`src/rtl/vga_scan_out_pkg.sv`:
```
// Shared VGA raster timing defaults, colour/counter types and output-stage record.
// Used by the scan-out block and the sprite renderers that consume its x/y.
package vga_scan_out_pkg;

    localparam int CNT_W = 10;
    localparam int RGB_W = 3;

    localparam int H_VISIBLE_DEF = 640;
    localparam int H_FP_DEF      = 16;
    localparam int H_SYNC_DEF    = 96;
    localparam int H_BP_DEF      = 48;
    localparam int V_VISIBLE_DEF = 480;
    localparam int V_FP_DEF      = 10;
    localparam int V_SYNC_DEF    = 2;
    localparam int V_BP_DEF      = 33;

    typedef logic [CNT_W-1:0] cnt_t;
    typedef logic [RGB_W-1:0] rgb_t;

    typedef struct packed {
        logic hsync;
        logic vsync;
        rgb_t rgb;
    } vga_out_t;

    // Idle connector state: syncs deasserted (high), DAC driven black.
    localparam vga_out_t VGA_OUT_IDLE = '{hsync: 1'b1, vsync: 1'b1, rgb: '0};

    function automatic logic in_span(input cnt_t v, input int lo, input int hi);
        return (int'(v) >= lo) && (int'(v) <= hi);
    endfunction

endpackage

```
`src/rtl/vga_scan_out_pix_div.sv`:
```
// Pixel-rate divider: pix_tick_q is high for one clk in every CLK_DIV, glitch-free.
// Latency: first tick is visible after the first rising edge out of reset; no backpressure.
module vga_pix_div #(
    parameter int CLK_DIV = 2
) (
    input  logic clk,
    input  logic rst,
    output logic pix_tick
);

    localparam int DIV_W = (CLK_DIV > 1) ? $clog2(CLK_DIV) : 1;
    localparam logic [DIV_W-1:0] DIV_LAST = DIV_W'(CLK_DIV - 1);

    logic [DIV_W-1:0] div_q, div_d;
    logic             pix_tick_q, pix_tick_d;

    // The tick flop follows the next divider value so it is high exactly while div_q == DIV_LAST.
    always_comb begin
        div_d      = (div_q == DIV_LAST) ? '0 : div_q + 1'b1;
        pix_tick_d = (div_d == DIV_LAST);
    end

    always_ff @(posedge clk or posedge rst) begin
        if (rst) begin
            div_q      <= '0;
            pix_tick_q <= 1'b0;
        end else begin
            div_q      <= div_d;
            pix_tick_q <= pix_tick_d;
        end
    end

    assign pix_tick = pix_tick_q;

endmodule

```
`src/rtl/vga_scan_out.sv`:
```
// Raster counters, sync decode and blanked sprite-over-background compositing for the VGA port.
// Latency: hsync/vsync/rgb lag x/y by one pixel; free-running, no backpressure.
module vga_scan_out
    import vga_scan_out_pkg::*;
#(
    parameter int CLK_DIV   = 2,
    parameter int H_VISIBLE = H_VISIBLE_DEF,
    parameter int H_FP      = H_FP_DEF,
    parameter int H_SYNC    = H_SYNC_DEF,
    parameter int H_BP      = H_BP_DEF,
    parameter int V_VISIBLE = V_VISIBLE_DEF,
    parameter int V_FP      = V_FP_DEF,
    parameter int V_SYNC    = V_SYNC_DEF,
    parameter int V_BP      = V_BP_DEF
) (
    input  logic             clk,
    input  logic             rst,
    output logic [CNT_W-1:0] x,
    output logic [CNT_W-1:0] y,
    input  logic [RGB_W-1:0] tp_rgb,
    input  logic             tp_valid,
    input  logic [RGB_W-1:0] bg_rgb,
    output logic             pix_tick,
    output logic             frame_tick,
    output logic             hsync,
    output logic             vsync,
    output logic [RGB_W-1:0] rgb
);

    localparam int H_TOTAL  = H_VISIBLE + H_FP + H_SYNC + H_BP;
    localparam int V_TOTAL  = V_VISIBLE + V_FP + V_SYNC + V_BP;
    localparam int HS_START = H_VISIBLE + H_FP;
    localparam int HS_END   = HS_START + H_SYNC - 1;
    localparam int VS_START = V_VISIBLE + V_FP;
    localparam int VS_END   = VS_START + V_SYNC - 1;
    localparam cnt_t H_LAST = cnt_t'(H_TOTAL - 1);
    localparam cnt_t V_LAST = cnt_t'(V_TOTAL - 1);

    if (H_TOTAL > (1 << CNT_W) || V_TOTAL > (1 << CNT_W)) begin : g_bad_totals
        $error("vga_scan_out: H_TOTAL/V_TOTAL do not fit the 10-bit raster counters");
    end
    if (CLK_DIV < 1) begin : g_bad_div
        $error("vga_scan_out: CLK_DIV must be at least 1");
    end

    cnt_t     h_cnt_q, h_cnt_d;
    cnt_t     v_cnt_q, v_cnt_d;
    vga_out_t out_q, out_d;
    logic     h_last, v_last, visible;

    vga_pix_div #(
        .CLK_DIV (CLK_DIV)
    ) u_pix_div (
        .clk      (clk),
        .rst      (rst),
        .pix_tick (pix_tick)
    );

    always_comb begin
        h_last  = (h_cnt_q == H_LAST);
        v_last  = (v_cnt_q == V_LAST);
        visible = (int'(h_cnt_q) < H_VISIBLE) && (int'(v_cnt_q) < V_VISIBLE);
        h_cnt_d = h_cnt_q;
        v_cnt_d = v_cnt_q;
        out_d   = out_q;
        if (pix_tick) begin
            h_cnt_d = h_last ? '0 : h_cnt_q + 1'b1;
            if (h_last) begin
                v_cnt_d = v_last ? '0 : v_cnt_q + 1'b1;
            end
            out_d.hsync = ~in_span(h_cnt_q, HS_START, HS_END);
            out_d.vsync = ~in_span(v_cnt_q, VS_START, VS_END);
            // Nested ifs keep an undriven tp_rgb out of rgb whenever the sprite is not selected.
            out_d.rgb = '0;
            if (visible) begin
                if (tp_valid) begin
                    out_d.rgb = tp_rgb;
                end else begin
                    out_d.rgb = bg_rgb;
                end
            end
        end
    end

    always_ff @(posedge clk or posedge rst) begin
        if (rst) begin
            h_cnt_q <= '0;
            v_cnt_q <= '0;
            out_q   <= VGA_OUT_IDLE;
        end else begin
            h_cnt_q <= h_cnt_d;
            v_cnt_q <= v_cnt_d;
            out_q   <= out_d;
        end
    end

    assign x          = h_cnt_q;
    assign y          = v_cnt_q;
    assign frame_tick = pix_tick & h_last & v_last;
    assign hsync      = out_q.hsync;
    assign vsync      = out_q.vsync;
    assign rgb        = out_q.rgb;

endmodule

```
`config.mk`:
```
export PLATFORM = asap7
export DESIGN_NAME = vga_scan_out
export DESIGN_NICKNAME = d
export VERILOG_FILES = /design/src/rtl/vga_scan_out_pkg.sv /design/src/rtl/vga_scan_out_pix_div.sv /design/src/rtl/vga_scan_out.sv
export SDC_FILE = /design/constraint.sdc
export NUM_CORES = 1
export LEC_CHECK = 0
export ABC_CLOCK_PERIOD_IN_PS = 393
export BUFFER_PORTS_ARGS = -buffer_cell BUFx4_ASAP7_75t_R
export CAP_MARGIN = 20
export CORE_UTILIZATION = 50
export CORNER = TC
export DETAILED_ROUTE_END_ITERATION = 6
export GPL_ROUTABILITY_DRIVEN = 0
export GPL_TIMING_DRIVEN = 0
export PLACE_DENSITY = 0.75
export SKIP_CTS_REPAIR_TIMING = 1
export SLEW_MARGIN = 10
export SYNTH_ARGS = -nofsm -noshare
export SYNTH_HDL_FRONTEND = slang
export SYNTH_SLANG_ARGS = --single-unit
```
`constraint.sdc`:
```
# times in ps, capacitances in fF
create_clock -name clk -period 393 [get_ports clk]
set_input_delay 19.65 -clock clk [delete_from_list [all_inputs] [get_ports clk]]
set_output_delay 19.65 -clock clk [all_outputs]
set_load 2 [all_outputs]
```
Word-level counts from Yosys, hierarchy flattened
Index checks and enable logic that the tools add are counted.
W data, S select, Z words.
{"block": "totals", "reg_bits": 26, "input_bits": 9, "out_inout_bits": 27, "wordCells": 30}
{"block": "classes", "add_sub_neg": 3, "n_lt_le_gt_ge": 6, "n_eq_ne": 2, "mux": 5, "bitwise": 4, "reduce_logical": 4}
{"cell": "$add A10 B1 Y10 const B", "count": 2}
{"cell": "$eq A10 B10 Y1 const B", "count": 2}
{"cell": "$mux W10", "count": 2}
{"cell": "$ge A10 B10 Y1 const B", "count": 1}
{"cell": "$ge A10 B9 Y1 const B", "count": 1}
{"cell": "$le A10 B10 Y1 const B", "count": 1}
{"cell": "$le A10 B9 Y1 const B", "count": 1}
{"cell": "$lt A10 B10 Y1 const B", "count": 1}
{"cell": "$lt A10 B9 Y1 const B", "count": 1}
{"cell": "$mux W3", "count": 2}
{"cell": "$logic_and A1 B1 Y1", "count": 3}
{"cell": "$and A1 B1 Y1", "count": 2}
{"cell": "$not A1 Y1", "count": 2}
{"cell": "$reduce_and A2 Y1", "count": 1}
{"cell": "$add A1 B1 Y1 const B", "count": 1}
{"cell": "$mux W1", "count": 1}

Logic depth before layout (Yosys ltp)
Gate-level depths: netlist (run 1).
{"block": "logic_depth", "word_depth": 3, "mapped_depth": 7, "depth_no_buf": 4}

Cells and area by module
A second synthesis (run 1) with hierarchy kept.
{"block": "hier_totals", "cells_unflattened": 151, "area_unflattened_um2": 21.403}
{"module": "vga_scan_out", "instances": 1, "cells_per_inst": 147, "area_per_inst_um2": 20.835, "seq_area_each_um2": 9.477}
{"module": "vga_pix_div", "instances": 1, "cells_per_inst": 4, "area_per_inst_um2": 0.569, "seq_area_each_um2": 0.379}

Least setup slack after synthesis (run 1)
Ideal clock, no wire load.
{"block": "synth_timing", "kind": "register -> register", "start": "reg u_pix_div.pix_tick_q, in the netlist u_pix_div.pix_tick", "end": "reg v_cnt_q[7], in the netlist y[7]", "setup_ps": 27.0, "arrival_ps": 286.2, "required_ps": 366.0, "slack_ps": 79.8, "stages_incl_launch_ff": 8, "n_path_buf": 3, "period_less_slack_ps": 313.2, "path_cell_list": "DFFASRHQNx1 BUFx6f OR5x1 BUFx6f OR5x1 BUFx6f OR5x1 XNOR2x1"}
{"block": "synth_via", "elab_chain_cells": 1}
{"element": "start: declaration", "line_no": "vga_scan_out_pix_div.sv:15", "rtl": "logic pix_tick_q, pix_tick_d;"}
{"element": "start signal: assignment", "line_no": "vga_scan_out_pix_div.sv:29", "rtl": "pix_tick_q <= pix_tick_d;"}
{"element": "$reduce_and A2 Y1 (no line)"}
{"element": "end signal: assignment", "line_no": "vga_scan_out.sv:92", "rtl": "v_cnt_q <= v_cnt_d;"}
{"element": "end: declaration", "line_no": "vga_scan_out.sv:47", "rtl": "cnt_t v_cnt_q, v_cnt_d;"}
Every way passes these cells.
A chain may end at the register's enable or synchronous reset.

Worst setup path after layout (run 1)
{"block": "layout_timing", "start": "reg u_pix_div.pix_tick_q, in the netlist u_pix_div.pix_tick", "end": "out frame_tick"}
{"block": "layout_via", "elab_chain_cells": 2}
{"element": "$and A1 B1 Y1 (2 in series)", "line_no": "vga_scan_out.sv:99", "rtl": "assign frame_tick = pix_tick & h_last & v_last;"}
{"element": "end: declaration", "line_no": "vga_scan_out.sv:24", "rtl": "output logic frame_tick,"}
Every way passes these cells.

==> run summary, run 1 <==
mapped cell area: 21.8 um2
ANT nets after route: 0
fmax: 3.07 GHz
Worst Hold Class: in -> reg
TritonCTS Buffers: 3
Avg WL per Cell: 1.61 um
Die X: 8.60 um
Tot GR Track Use: 0.0724
FP Rows: 24
Routed Wire Length: 426 um
multi-input logic area: 9.74 um2
Remaining Overflow, GRT: 0
max_cap viols: 0
FFs w/ async S/R, synth: 1.00
M3 Resource Use GR: 0.153
I/O Buffers: 35
CP endpoint kind: output pin
DRC: 0
worst path arrival time: 306 ps
Worst R2R Setup Slack: 68 ps
Clock transition at path regs: 44 ps
VDD IR-drop max: 0.00131 V
Layout Nets: 227
top cells by count, synth: INVx1 (30), DFFASRHQNx1 (26), OR4x1 (11)
first-pass iteration count of the detailed router: 3
share of cells above drive strength 1: 0.323
core outline area: 42.3 um2
worst min-delay path endpoint: rgb[0]$_DFFE_PP0P_
worst hold path depth: 3
CTS tree: built
Synth Register Bits: 26
vias in the first global route: 1,606
die height: 8.60 um
Crit Path Max Fanout: 9
Ys Warns: 1
CTS Buffer Depth: 2
Power Density: 3280 nW/um2
Vias: 1,598
Slew @ Worst Pin: 226 ps
Tot Pwr: 92.3 uW
Clk Latency, worst-skew pair: 52 ps
unique cell type count in the Yosys netlist: 28
status: completed
top-count cell post-synth: INVx1
clk root buf: BUFx2
Mapped Cells: 153
Rel. slew slack: 0.292
dominant synthesized flop cell: DFFASRHQNx1
final hold vios: 0
clock sink count: 26
startpoint types: flop
Tmin final: 326 ps
Leakage: 25.0 nW
antenna cells: 0
Synth top area share: 0.453
largest net degree at the start of global routing: 27
setup TNS: 0 ps
GRT M2 Usage: 0.153
top cells by area, synth: DFFASRHQNx1 (45%), INVx1 (6.0%), OR4x1 (5.2%)
Starting Density: 0.514
full die area: 73.9 um2
syn_area_per_cell: 0.142 um2
register area: 9.86 um2
r2r worst-path depth: 7
Final Max Slew Viols: 0
Vias per Instance: 6.03
RSZ-0062 raised after global routing: no
RR Startpoint: u_pix_div.pix_tick$_DFF_PP0_
Final Cycle Share: 0.829
Layout area overhead: 29.2%
Top Usage Layer GRT: M2
Seq/Total Area, Yosys: 0.453
Setup-failing EPs final: 0
Final HPWL DP: 331 um
crit path kind: reg -> out
area leader, netlist: DFFASRHQNx1
hold_sp: bg_rgb[0]
M4 Use GR: 0.0159
# H-tree levels: 1
clk_skew: 5.72 ps
boundary pin count: 36
required time worst endpoint: 373 ps
DRT iter0 DRCs: 25
R2R Path End: y[7]$_DFFE_PP0P_
first-pass GRT wire length: 706 um
Fillers: 254
final hold slack: 4.37 ps
[worst max-delay path, stage by stage, from the launching register on]
cell and delay [ps]:
DFFASRHQNx1 73, BUFx6f 28, OR5x1 42, BUFx6f 24
NOR2x1 31, NAND3x1 18, INVx1 12, BUFx4 25
[worst max path at each step]
| stage | startpoint | endpoint | depth (start not counted) |
|---|---|---|---|
| 2_1_floorplan | u_pix_div.pix_tick$_DFF_PP0_ | y[7]$_DFFE_PP0P_ | 7 |
| 3_3_place_gp | u_pix_div.pix_tick$_DFF_PP0_ | y[7]$_DFFE_PP0P_ | 7 |
| 3_5_place_dp | u_pix_div.pix_tick$_DFF_PP0_ | y[7]$_DFFE_PP0P_ | 7 |
| 4_1_cts | u_pix_div.pix_tick$_DFF_PP0_ | frame_tick | 7 |
| 5_1_grt | u_pix_div.pix_tick$_DFF_PP0_ | frame_tick | 7 |
| 6_report | u_pix_div.pix_tick$_DFF_PP0_ | frame_tick | 7 |
[registers in the layout, indices dropped and copies added, names as in the netlist]
signal              cells
rgb                     3
x                      10
hsync                   1
vsync                   1
u_pix_div.pix_tick      1
y                      10
[cells by family after synthesis]
logic type             count (synthesis)  synth area share
AND/OR/NAND/NOR                       52             0.242
buffers and inverters                 38            0.0972
AO/OA/AOI/OAI                         27             0.137
flip-flops                            26             0.453
XOR/XNOR                               9            0.0684
other                                  1           0.00201
[per-stage QoR]
stage | instances | utilization | instance area [um2] | setup WS (ps)
after floorplan | 178 | - | 22.8 | 79.8
after global placement | 261 | 0.657 | 27.8 | 70.7
after detailed placement | 261 | 0.657 | 27.8 | 69.3
after CTS | 265 | 0.664 | 28.1 | 66.0
after global routing | 265 | 0.664 | 28.1 | 56.2
final | 265 | 0.664 | 28.1 | 67.0
[layer usage]
metal / wire (um) / vias up / part of all wire
M7: 0 / - / 0
M6: 0 / 0 / 0
M5: 21 / 0 / 0.049
M4: 27 / 30 / 0.063
M3: 221 / 76 / 0.52
M2: 155 / 877 / 0.36
M1: - / 615 / -
[placed cells by master, fill, tap and decap left out, drive strengths merged]
cell type	synthesis	layout
OR5	5	5
AND3	4	4
INV	30	31
OAI21	4	4
AND2	6	6
OA211	3	3
TIEHI	1	26
XOR2	1	1
OA21	2	2
AO31	1	1
AO22	3	3
NAND3	1	1
OR4	11	11
BUF	8	46
OR2	5	5
AO32	1	1
AOI21	3	3
AND4	4	4
NAND2	2	2
DFFASRHQN	26	26
AO21	10	10
AND5	2	2
OR3	5	5
XNOR2	8	8
NOR2	4	4
NOR3	3	3
[final cells by class]
| type | count | area share |
|---|---|---|
| repair buffers | 35 | 0.127 |
| tie cells | 26 | 0.0405 |
| plain buffers | 8 | 0.0285 |
| flip-flops and latches | 26 | 0.351 |
| inverters | 30 | 0.0467 |
| clock inverters | 1 | 0.00259 |
| well taps | 48 | 0.0498 |
| multi-input cells | 88 | 0.346 |
| clock buffers | 3 | 0.00778 |
[power breakdown]
group          internal (mW)  total, mW  switching, mW
Clock                0.00907     0.0330         0.0240
Sequential            0.0495     0.0497       0.000196
Combinational        0.00422    0.00954        0.00530
Total                 0.0628     0.0923         0.0295
Note: power is estimated with default switching activity, not from simulation.
==> run 2, diff against run 1 <==
--- a/config.mk
+++ b/config.mk
@@ -5,7 +5,8 @@
 export SDC_FILE = /design/constraint.sdc
 export NUM_CORES = 1
 export LEC_CHECK = 0
-export ABC_CLOCK_PERIOD_IN_PS = 393
+export ABC_AREA = 1
+export ABC_CLOCK_PERIOD_IN_PS = 280
 export BUFFER_PORTS_ARGS = -buffer_cell BUFx4_ASAP7_75t_R
 export CAP_MARGIN = 20
 export CORE_UTILIZATION = 50
@@ -13,7 +14,7 @@
 export DETAILED_ROUTE_END_ITERATION = 6
 export GPL_ROUTABILITY_DRIVEN = 0
 export GPL_TIMING_DRIVEN = 0
-export PLACE_DENSITY = 0.75
+export PLACE_DENSITY = 0.77
 export SKIP_CTS_REPAIR_TIMING = 1
 export SLEW_MARGIN = 10
 export SYNTH_ARGS = -nofsm -noshare
==> constraint.sdc (replaced) <==
# times in ps, capacitances in fF
create_clock -name clk -period 280 [get_ports clk]
set_input_delay 14 -clock clk [delete_from_list [all_inputs] [get_ports clk]]
set_output_delay 14 -clock clk [all_outputs]
set_load 2 [all_outputs]
==> run 2 against run 1 <==
Net effect: combinational power grew 84%; first-iteration DRC count up 110%; utilization increased by 2.4 points; count of clock-buffer cells in the layout did not move; cell count grew 26%; largest cell class is now multi-input combinational cells.
==> run summary, run 2 <==
status: completed (unchanged)
antenna cells: 0 (unchanged)
top cells by area, synth: DFFASRHQNx1 (39%), NOR2x1 (8.6%), NAND2x1 (6.9%) (was DFFASRHQNx1 (45%), INVx1 (6.0%), OR4x1 (5.2%))
M3 Resource Use GR: 0.124 (was 0.153)
Slew @ Worst Pin: 227 ps (was 226 ps)
Tot GR Track Use: 0.0649 (was 0.0724)
Die X: 9.14 um (was 8.60 um)
r2r worst-path depth: 8 (was 7)
Rel. slew slack: 0.290 (was 0.292)
Mapped Cells: 190 (was 153)
required time worst endpoint: 266 ps (was 373 ps)
share of cells above drive strength 1: 0.374 (was 0.323)
commonest non-fill, non-tap cell in the layout: BUFx4 (unchanged)
top-count cell post-synth: INVx1 (unchanged)
Clk Latency, worst-skew pair: 52 ps (about the same)
area leader, netlist: DFFASRHQNx1 (unchanged)
Final Cycle Share: 0.986
Avg WL per Cell: 1.36 um (was 1.61 um)
Setup-failing EPs final: 0 (unchanged)
RR Startpoint: u_pix_div.pix_tick$_DFF_PP0_ (unchanged)
I/O Buffers: 35 (unchanged)
FFs w/ async S/R, synth: 1.00 (unchanged)
final core utilization: 0.688 (was 0.664)
worst path arrival time: 262 ps (was 306 ps)
CTS tree: built (unchanged)
Logic pwr share: 0.130 (was 0.103)
Cell Area, Placed: 31.6 um2 (was 27.8 um2)
DRT iter0 DRCs: 52 (was 25)
CP delay by family, top: simple AND/OR/NAND/NOR gates (unchanged)
Crit Path Max Fanout: 6 (was 9)
Routed Wire Length: 452 um (was 426 um)
M4 Use GR: 0.0129 (was 0.0159)
VDD IR-drop max: 0.00169 V (was 0.00131 V)
Synth top area share: 0.387 (was 0.453)
Worst path slowest cell: DFFASRHQNx1 (unchanged)
final setup margin: 3.87 ps (was 67.0 ps)
first-pass GRT wire length: 725 um (was 706 um)
Layout Nets: 291 (was 227)
mapped cell area: 25.5 um2 (was 21.8 um2)
core outline area: 49.7 um2 (was 42.3 um2)
Vias: 1,829 (was 1,598)
Tmin final: 276 ps
share of total power in the clock network: 0.349 (was 0.358)
Critical Path End: frame_tick (unchanged)
most frequent cells in the layout: BUFx4 (34), INVx1 (31), DFFASRHQNx1 (26), TIEHIx1 (26), NOR2x1 (24) (was BUFx4 (35), INVx1 (30), DFFASRHQNx1 (26), TIEHIx1 (26), OR4x1 (11))
largest net degree at the start of global routing: 27 (unchanged)
fmax: 3.62 GHz
FP Rows: 26 (was 24)
syn_area_per_cell: 0.134 um2 (was 0.142 um2)
max_cap viols: 0 (unchanged)
RSZ-0062 raised after global routing: yes (was no)
Synth Register Bits: 26 (unchanged)
unique cell type count in the Yosys netlist: 22 (was 28)
# H-tree levels: 1 (unchanged)
Seq pwr share: 0.521 (was 0.539)
Setup WS pre-CTS: 22.5 ps (was 69.3 ps)
CP max stage delay: 88 ps (was 73 ps)
critical path depth: 5 (was 7)
dominant synthesized flop cell: DFFASRHQNx1 (unchanged)
Leakage: 32.1 nW (was 25.0 nW)
vias in the first global route: 1,644 (was 1,606)
Worst R2R Setup Slack: 9 ps (was 68 ps)
Seq/Total Area, Yosys: 0.387 (was 0.453)
Final Cell Area: 34.2 um2 (was 28.1 um2)
Starting Density: 0.513 (was 0.514)
GRT M2 Usage: 0.154 (was 0.153)
startpoint types: flop (unchanged)
die height: 9.14 um (was 8.60 um)
Clock transition at path regs: 47 ps (was 44 ps)
CP endpoint kind: output pin (unchanged)
boundary pin count: 36 (unchanged)
Power Density: 3950 nW/um2 (was 3280 nW/um2)
Ys Warns: 1 (unchanged)
CTS Buffer Depth: 2 (unchanged)
R2R Path End: y[6]$_DFFE_PP0P_ (was y[7]$_DFFE_PP0P_)
ANT nets after route: 0 (unchanged)
full die area: 83.4 um2 (was 73.9 um2)
CP bufs+invs: 1 (was 4)
clock sink count: 26 (unchanged)
Worst Hold Class: in -> reg (unchanged)
clk root buf: BUFx2 (unchanged)
Final HPWL DP: 351 um (was 331 um)
net switching power: 43.8 uW (was 29.5 uW)
DRC: 0 (unchanged)
Layout area overhead: 34.2% (was 29.2%)
clk_skew: 6.05 ps (was 5.72 ps)
TritonCTS Buffers: 3 (unchanged)
crit path kind: reg -> out (unchanged)
Remaining Overflow, GRT: 0 (unchanged)
CP Launch Point: y[3]$_DFFE_PP0P_ (was u_pix_div.pix_tick$_DFF_PP0_)
crit-path cells: NOR2x2, AND3x1, NAND2x1, NOR2x1, BUFx4f (was BUFx6f, OR5x1, BUFx6f, NOR2x1, NAND3x1, INVx1, BUFx4)
final hold vios: 0 (unchanged)
P_int: 91.0 uW (was 62.8 uW)
Top Usage Layer GRT: M2 (unchanged)
first-pass iteration count of the detailed router: 4 (was 3)
top cells by count, synth: INVx1 (31), DFFASRHQNx1 (26), NOR2x1 (25) (was INVx1 (30), DFFASRHQNx1 (26), OR4x1 (11))
Sw Ratio: 0.325 (was 0.319)
Final Max Slew Viols: 0 (unchanged)
Vias per Instance: 5.49 (was 6.03)
==> run 2: cell families (layout without fill, tap and decap cells) <==
logic type                after synthesis  after routing  synth area share
other                                   1             26           0.00172
AOI/OAI and AO/OA                      29             29             0.127
DFF                                    26             26             0.387
and+or+nand+nor                        88             88             0.355
buffers and inverters                  38            104            0.0790
xor gates and xnor gates                8              8            0.0504
==> run 2: cell type report <==
cell class / count / area [um2]
plain buffers: 2 / 0.306
clock buffers: 3 / 0.219
clock inverters: 1 / 0.0729
fillers: 263 / 15.5
inverters: 36 / 1.68
multi-input cells: 125 / 13.6
flip-flops and latches: 26 / 9.86
well taps: 52 / 1.52
tie cells: 26 / 1.14
repair buffers: 62 / 5.77
==> run 2: worst reg2reg max path, stage by stage, from the launching register on <==
cell,delay [ps]
DFFASRHQNx1,72
BUFx12,31
NOR2x2,15
NAND2x2,19
NOR2x2,14
NAND2x2,22
BUFx3,31
NOR2x2,16
XOR2x2,36
==> run 2: through the flow <==
step | std cells | TNS, ps | power [mW] | hold slack (ps)
after floorplan | 215 | 0 | 0.0811 | 21.5
after detailed placement | 302 | 0 | 0.0870 | 46.9
after CTS | 306 | -32.9 | 0.132 | -19.3
after global placement | 302 | 0 | 0.0868 | 46.9
final | 333 | 0 | 0.135 | 17.3
after global routing | 333 | -6.67 | 0.140 | 16.6
==> run 2: per-layer routing <==
layer / vias to the layer above / wire length [um]
M1: 744 / -
M2: 975 / 187
M3: 88 / 218
M4: 22 / 30
M5: 0 / 15
M6: 0 / 0
M7: - / 0
==> run 2: worst min path at each step <==
stage	endpoint	slack [ps]	startpoint	cells after the start
final	rgb[2]$_DFFE_PP0P_	17	tp_valid	5
after global routing	rgb[0]$_DFFE_PP0P_	17	tp_valid	5
after CTS	rgb[0]$_DFFE_PP0P_	-19	bg_rgb[0]	3
after detailed placement	rgb[0]$_DFFE_PP0P_	47	bg_rgb[0]	3
after global placement	rgb[0]$_DFFE_PP0P_	47	bg_rgb[0]	3
after floorplan	rgb[0]$_DFFE_PP0P_	22	tp_valid	2
==> run 2: power by group through the flow <==
stage          combinational [mW]  sequential (mW)  clock [mW]
3_3_place_gp               0.0138           0.0730           0
2_1_floorplan             0.00817           0.0729           0
4_1_cts                    0.0140           0.0702      0.0477
6_report                   0.0176           0.0702      0.0470
3_5_place_dp               0.0140           0.0730           0
5_1_grt                    0.0186           0.0702      0.0509
